===== config.mk =====
export PLATFORM = ihp-sg13g2
export DESIGN_NAME = sensor_interface_array
export DESIGN_NICKNAME = d
export VERILOG_FILES = /design/src/rtl/sensor_interface_array.sv
export SDC_FILE = /design/constraint.sdc
export NUM_CORES = 1
export LEC_CHECK = 0
export BUFFER_PORTS_ARGS = -buffer_cell sg13g2_buf_4
export CORE_AREA = 18 18 157 160
export DETAILED_ROUTE_END_ITERATION = 8
export DIE_AREA = 0 0 175 178
export HOLD_SLACK_MARGIN = 0.06
export PLACE_DENSITY = 0.5
export REMOVE_ABC_BUFFERS = 1
export SLEW_MARGIN = 20
export SYNTH_ARGS = -nofsm -noshare
export SYNTH_HDL_FRONTEND = slang
export SYNTH_SLANG_ARGS = --single-unit

===== constraint.sdc =====
create_clock -name clk -period 1.4 [get_ports clk]
set_input_delay 0.14 -clock clk [delete_from_list [all_inputs] [get_ports clk]]
set_output_delay 0.14 -clock clk [all_outputs]
set_load 0.05 [all_outputs]

===== src/rtl/sensor_interface_array.sv =====
// Multi-lane vehicle/pedestrian sensor front end: synchronise, debounce, count arrivals, latch ped requests.
// Optional stuck-sensor detection is built when STUCK_DETECT_EN is defined.
module sensor_interface_array #(
  parameter int N_VEH        = 4,
  parameter int N_PED        = 2,
  parameter int DEB_CYCLES   = 8,
  parameter int CNT_W        = 8,
  parameter int STUCK_CYCLES = 1000
) (
  input  logic                     clk,
  input  logic                     reset_n,
  input  logic [N_VEH-1:0]         i_vehicle_sensor,
  input  logic [N_PED-1:0]         i_ped_sensor,
  input  logic [N_PED-1:0]         i_ped_clear,
  input  logic                     i_count_clear,
  output logic [N_VEH-1:0]         o_vehicle_detected,
  output logic [N_VEH-1:0]         o_vehicle_arrival,
  output logic [N_VEH*CNT_W-1:0]   o_vehicle_count,
  output logic [N_PED-1:0]         o_ped_detected,
  output logic [N_PED-1:0]         o_ped_request,
  output logic                     o_any_vehicle,
  output logic                     o_any_ped_request,
  output logic [N_VEH-1:0]         o_sensor_fault
);

  localparam int N_CH = N_VEH + N_PED;
  localparam int DW   = (DEB_CYCLES > 1) ? $clog2(DEB_CYCLES) : 1;
  localparam logic [DW-1:0] DEB_LAST = DW'(DEB_CYCLES - 1);

  if (N_VEH < 1 || N_PED < 1 || DEB_CYCLES < 1 || CNT_W < 1 || STUCK_CYCLES < 1) begin : g_bad_params
    $error("sensor_interface_array: invalid parameter value");
  end

  // Vehicle lanes occupy the low channel indices, pedestrian buttons the high ones.
  logic [N_CH-1:0]          w_raw;
  logic [N_CH-1:0]          r_sync1;
  logic [N_CH-1:0]          r_sync2;
  logic [N_CH-1:0]          r_state;
  logic [N_CH-1:0][DW-1:0]  r_deb_cnt;
  logic [N_CH-1:0]          w_flip;
  logic [N_VEH-1:0]         w_veh_rise;
  logic [N_PED-1:0]         w_ped_rise;

  assign w_raw = {i_ped_sensor, i_vehicle_sensor};

  always_comb begin
    w_flip = '0;
    for (int ch = 0; ch < N_CH; ch++) begin
      w_flip[ch] = (r_sync2[ch] != r_state[ch]) && (r_deb_cnt[ch] == DEB_LAST);
    end
  end

  assign w_veh_rise = w_flip[N_VEH-1:0] & ~r_state[N_VEH-1:0];
  assign w_ped_rise = w_flip[N_CH-1:N_VEH] & ~r_state[N_CH-1:N_VEH];

  always_ff @(posedge clk or negedge reset_n) begin
    if (!reset_n) begin
      r_sync1   <= '0;
      r_sync2   <= '0;
      r_state   <= '0;
      r_deb_cnt <= '0;
    end else begin
      r_sync1 <= w_raw;
      r_sync2 <= r_sync1;
      r_state <= r_state ^ w_flip;
      for (int ch = 0; ch < N_CH; ch++) begin
        if ((r_sync2[ch] == r_state[ch]) || w_flip[ch]) begin
          r_deb_cnt[ch] <= '0;
        end else begin
          r_deb_cnt[ch] <= r_deb_cnt[ch] + DW'(1);
        end
      end
    end
  end

  logic [N_VEH-1:0]             r_arrival;
  logic [N_VEH-1:0][CNT_W-1:0]  r_count;
  logic [N_PED-1:0]             r_request;

  // A clear coinciding with an arrival keeps that arrival, so the lane restarts at 1.
  always_ff @(posedge clk or negedge reset_n) begin
    if (!reset_n) begin
      r_arrival <= '0;
      r_count   <= '0;
      r_request <= '0;
    end else begin
      r_arrival <= w_veh_rise;
      r_request <= w_ped_rise | (r_request & ~i_ped_clear);
      for (int i = 0; i < N_VEH; i++) begin
        if (i_count_clear) begin
          r_count[i] <= CNT_W'(w_veh_rise[i]);
        end else if (w_veh_rise[i] && (r_count[i] != '1)) begin
          r_count[i] <= r_count[i] + CNT_W'(1);
        end
      end
    end
  end

`ifdef STUCK_DETECT_EN
  localparam int SW = $clog2(STUCK_CYCLES + 1);
  localparam logic [SW-1:0] STUCK_MAX = SW'(STUCK_CYCLES);

  logic [N_VEH-1:0]           w_veh_fall;
  logic [N_VEH-1:0][SW-1:0]   r_stuck_cnt;
  logic [N_VEH-1:0]           r_fault;

  assign w_veh_fall = w_flip[N_VEH-1:0] & r_state[N_VEH-1:0];

  // The fault drops on the same edge the debounced level falls, not one cycle later.
  always_ff @(posedge clk or negedge reset_n) begin
    if (!reset_n) begin
      r_stuck_cnt <= '0;
      r_fault     <= '0;
    end else begin
      for (int i = 0; i < N_VEH; i++) begin
        if (!r_state[i] || w_veh_fall[i]) begin
          r_stuck_cnt[i] <= '0;
          r_fault[i]     <= 1'b0;
        end else begin
          if (r_stuck_cnt[i] != STUCK_MAX) begin
            r_stuck_cnt[i] <= r_stuck_cnt[i] + SW'(1);
          end
          if (r_stuck_cnt[i] == STUCK_MAX - SW'(1)) begin
            r_fault[i] <= 1'b1;
          end
        end
      end
    end
  end

  assign o_sensor_fault = r_fault;
`else
  assign o_sensor_fault = '0;
`endif

  assign o_vehicle_detected = r_state[N_VEH-1:0];
  assign o_ped_detected     = r_state[N_CH-1:N_VEH];
  assign o_vehicle_arrival  = r_arrival;
  assign o_vehicle_count    = r_count;
  assign o_ped_request      = r_request;
  assign o_any_vehicle      = |r_state[N_VEH-1:0];
  assign o_any_ped_request  = |r_request;

endmodule


* Word-level counts from Yosys, hierarchy flattened
Cells that the tools add are included.
Widths: inputs -> output; s select.
** Word-level totals
- Register bits after elaboration :: 74
- Input port bits :: 11
- Word-level logic and storage cells :: 91
** Operators by class
- $add $sub $neg :: 10
- Equality and inequality tests :: 22
- Mux-type cells :: 14
- Bitwise operators :: 8
- Reduce and logical (&&, ||, !) cells :: 22
** Operators with widths (number)
- $mux 8 :: 8
- $add 8x1->8 const B :: 4
- $ne 8x8->1 const B :: 4
- $add 3x1->3 const B :: 6
- $eq 3x3->1 const B :: 6
- $mux 3 :: 6
- $logic_and 1x1->1 :: 10
- $reduce_bool 2->1 :: 4
- $eq 1x1->1 :: 6
- $logic_or 1x1->1 :: 6
- $ne 1x1->1 :: 6
- $xor 6x6->6 :: 1
- $and 2x2->2 :: 2
- $and 4x4->4 :: 1
- $not 2->2 :: 2
- $not 4->4 :: 1
- $reduce_or 4->1 :: 1
- $or 2x2->2 :: 1
- $reduce_or 2->1 :: 1

* Longest topological paths before layout
- Depth after elaboration :: 6
- Gate-level depth with buffers :: 4

* Worst setup path after synthesis
OpenSTA, ideal clock, no wires.
- Path kind :: flip-flop to flip-flop
- Start :: register r_count (netlist bit o_vehicle_count[24])
- End :: register r_count (netlist bit o_vehicle_count[28])
- Library setup time :: 0.124 ns
- Arrival :: 1.026 ns
- Required time :: 1.276 ns
- Slack :: 0.250 ns
- Stages on the path, launching flop included :: 5
- Path buffers :: 0
- Period minus slack after synthesis :: 1.150 ns
- Path through :: dfrbpq_1 nand4_1 nor4_1 xnor2_1 nor2_1
** On the way
- Cells in the longest elaborated chain, start to end :: 3
- Elaborated cells between the ends (all ways) :: 6
- Those cells by class :: add/sub (1); eq/ne (1); mux (2); reduce/logical (2)
** RTL lines
- from (decl) :: line 77 : logic [N_VEH-1:0][CNT_W-1:0] r_count;
- from (signal, indexed assignment) :: line 91 : r_count[i] <= CNT_W'(w_veh_rise[i]);
- from (signal, indexed assignment) :: line 93 : r_count[i] <= r_count[i] + CNT_W'(1);
- $add 8x1->8 / $ne 8x8->1 (equally long branches) :: line 93, 92
- $mux 8 / $logic_and 1x1->1 (equally long branches) :: line 92 : end else if (w_veh_rise[i] && (r_count[i] != '1)) begin
- $mux 8 / $reduce_bool 2->1 (equally long branches)
Parallel ways exist; a longest one is shown, timed or not. The select of a mux whose other input is x is not followed.
A chain may end at the register's enable or synchronous reset.

* Worst setup path in the final report
- Start :: register r_deb_cnt[9] (netlist name)
- End :: register r_count (netlist bit o_vehicle_count[28])
** On the way
- Cells in the longest elaborated chain, start to end :: 5
** RTL lines
- from (decl) :: line 39 : logic [N_CH-1:0][DW-1:0] r_deb_cnt;
- from (signal, indexed assignment) :: line 70 : r_deb_cnt[ch] <= r_deb_cnt[ch] + DW'(1);
- $eq 3x3->1 :: line 49 : w_flip[ch] = (r_sync2[ch] != r_state[ch]) && (r_deb_cnt[ch] == DEB_LAST);
- $logic_and 1x1->1 :: line 49
- $and 4x4->4 :: line 53 : assign w_veh_rise = w_flip[N_VEH-1:0] & ~r_state[N_VEH-1:0];
- $logic_and 1x1->1 :: line 92
- $reduce_bool 2->1 (no line)
Every way passes these cells.

==> impl_metrics.env <==
export IMPL_hpwl_um=7480
export IMPL_crit_family="simple AND/OR/NAND/NOR gates"
export IMPL_wl_metal4_um=84
export IMPL_ys_flop_type="dfrbpq_1"
export IMPL_cts_root_buf="buf_8"
export IMPL_cts_tree="done"
export IMPL_drive_above_1_share_pct=19.7
export IMPL_num_rows=37
export IMPL_r2r_start="r_deb_cnt[9]"
export IMPL_hp_class="flop to flop"
export IMPL_grt_pass1_wl_um=16000
export IMPL_path_clk_slew_ns=0.03
export IMPL_core_area_sq_um=19400
export IMPL_cp_startpoint="r_deb_cnt[9]"
export IMPL_h_tree_depth=4
export IMPL_cts_resized=0
export IMPL_via_per_inst=5.86
export IMPL_rsz0062_at_grt="false"
export IMPL_diodes=0
export IMPL_worst_setup_path_start_kind="flop"
export IMPL_cp_slowest_cell="nand4_1"
export IMPL_hold_viol=0
export IMPL_die_x_um=175
export IMPL_clock_sinks=74
export IMPL_holdBufCountCts=9
export IMPL_drv_fanout=1
export IMPL_nets=413
export IMPL_status="complete, but fails checks"
export IMPL_pre_cts_slack_ns=0.250
export IMPL_p_leak_nw=785
export IMPL_clockBufferDepth=2
export IMPL_cpPeakStageDelay_ns=0.32
export IMPL_port_buffers=56
export IMPL_tightestPinTransition_ns=0.312
export IMPL_post_cts_setup_buffers=0
export IMPL_wl_metal3_um=4620
export IMPL_cts_buffers=17
export IMPL_io_pins=61
export IMPL_path_depth=4
export IMPL_ys_seq_elements=74
export IMPL_grt_util_all_layers_pct=4.69
export IMPL_gr_total_overflow=0
export IMPL_antenna_found_initial=0
export IMPL_grt_max_degree=17
export IMPL_start_util_pct=30.3
export IMPL_critPathBufInv=0
export IMPL_tns_ns=0
export IMPL_stdcell_count=406
export IMPL_final_min_clock_period_ns=1.16
export IMPL_p_per_area_nw_per_um2=859
export IMPL_setup_viol=0
export IMPL_reg2reg_depth=4
export IMPL_critPathRequiredTime_ns=1.58
export IMPL_relSlewSlack_pct=87.5
export IMPL_netlist_area_sq_um=5880
export IMPL_netlist_instances=304
export IMPL_ir_worst_vdd_mv=6.26
export IMPL_crit_fanout=6
export IMPL_max_cap_violations=0
export IMPL_postRouteAntennaNets=0
export IMPL_synth_cell_types=30
export IMPL_crit_end="o_vehicle_count[28]"
export IMPL_crit_arrival_ns=1.33
export IMPL_dp_cells=374
export IMPL_num_vias=2378
export IMPL_stdcell_area_sq_um=7720
export IMPL_end_kind="flop"
export IMPL_die_h_um=178
export IMPL_rrSetupSlack_ns=0.24
export IMPL_wl_per_cell_um=24.7
export IMPL_fin_util_pct=39.8
export IMPL_slew_viol_final=0
export IMPL_drt_metal2_wl_um=5310
export IMPL_r2r_end="o_vehicle_count[28]"
export IMPL_clk_latency_ns=0.30
export IMPL_first_pass_iters=4
export IMPL_grt_pass1_vias=2490
export IMPL_totalWireLength_um=10000
export IMPL_max_freq_ghz=0.862
export IMPL_gp_congestion=0.463
export IMPL_tap_cells=0
export IMPL_dieArea_sq_um=31200
export IMPL_setup_ws_ns=0.241
export IMPL_drt_iter0_drc=83
export IMPL_syn2layout_area_growth_pct=31.4
export IMPL_yosysSeqAreaShare_pct=61.7
export IMPL_violations="fanout limit"
export IMPL_critical_path_class="flop to flop"
export IMPL_synth_avg_cell_area_sq_um=19.3
export IMPL_dpl_cell_area_sq_um=6790
export IMPL_crit_chain="nand4_1 -> nor4_1 -> xnor2_1 -> nor2_1"
export IMPL_yosysWarnings=1
export IMPL_skew_ns=0.00439
export IMPL_drc_errors=0
export IMPL_finalCritPeriodShare_pct=82.8
## cells in the mapped netlist (all sizes together) (3+ instances only)
cell type	number	share of area (%)
nand2b	9	1.4
a21oi	23	3.6
inv	17	1.6
buf	8	0.99
and2	4	0.62
mux2	11	3.4
nor2	34	4.3
nand4	10	1.9
o21ai	10	1.5
nand3	15	2.3
nand2	18	2.2
a221oi	3	0.74
nor4	4	0.74
xor2	6	1.5
nor2b	10	1.5
nor3	13	2.4
xnor2	14	3.5
or2	5	0.80
dfrbpq	74	62
and4	3	0.74
## worst reg2reg max path: stages, from the launching register on
cell and delay [ns]:
dfrbpq_1 0.23, nand4_1 0.32, nor4_1 0.30, xnor2_1 0.15, nor2_1 0.05
## report_power, final
group	total, mW	internal (mW)	switching, mW
Sequential	3.44	3.25	0.184
Clock	2.43	1.72	0.707
Combinational	0.771	0.346	0.425
Total	6.64	5.32	1.32
## flip-flops by register name, summed over array words and instances, names as in the netlist
register / flops
r_state: 6
r_deb_cnt: 18
o_vehicle_count: 32
r_sync1: 6
r_sync2: 6
o_ped_request: 2
o_vehicle_arrival: 4
## logic make-up after synthesis
family          after synthesis  share of synthesized area (%)
mux                          11                           3.40
xor+xnor                     20                           4.94
compound gates               40                           6.64
other cells                   1                          0.123
simple gates                133                           20.7
buf+inv                      25                           2.56
flops                        74                           61.7
## cell type report
type / instances / area [sq um]
clock buffers: 17 / 749
inverters: 17 / 92.5
flip-flops and latches: 74 / 3630
repair buffers: 84 / 1100
tie cells: 4 / 29.0
multi-input cells: 204 / 2090
clock inverters: 6 / 32.7
fillers: 1176 / 11700
## layout by cell type, fill, tap and decap left out
cell type / n
buf_16: 16
tielo: 4
xnor2_1: 14
xor2_1: 6
inv_1: 23
and3_1: 2
nor2_2: 1
buf_2: 2
dfrbpq_1: 74
nand3b_1: 2
and2_1: 4
dlygate4sd3_1: 9
mux2_1: 11
or2_1: 4
or4_1: 2
nand2b_1: 9
buf_1: 17
o21ai_1: 10
nand3_1: 15
a221oi_1: 3
nand2_1: 18
nor2b_1: 10
a22oi_1: 2
a21oi_1: 23
or3_1: 2
nor3_1: 10
nor4_1: 4
buf_8: 1
nor3_2: 3
buf_4: 56
and4_1: 3
a21o_1: 2
nor2_1: 33
or2_2: 1
nand4_1: 10
## through the flow
stage                     hold slack [ns]  total power [mW]
after detailed placement            0.184              4.23
after CTS                           0.192              6.71
final                               0.192              6.64
after global routing                0.186              6.89
after global placement              0.184              4.22
after floorplan                     0.172              3.92
## worst min path at each step
stage | to | from | cells after the start
after floorplan | r_sync1[0] | i_vehicle_sensor[0] | 0
after global placement | r_sync2[2] | r_sync1[2] | 0
after detailed placement | r_sync2[2] | r_sync1[2] | 0
after CTS | r_sync2[2] | r_sync1[2] | 0
after global routing | o_vehicle_arrival[3] | reset_n | 2
final | r_sync2[2] | r_sync1[2] | 0
## routing by layer
| metal | GRT usage, % | share of wire (%) | vias up |
|---|---|---|---|
| Metal5 | 0 | 0 | - |
| Metal2 | 11.5 | 53 | 1053 |
| Metal1 | - | - | 1311 |
| Metal3 | 7.76 | 46 | 14 |
| Metal4 | 0 | 0.84 | 0 |
(Power assumes the default switching activity.)
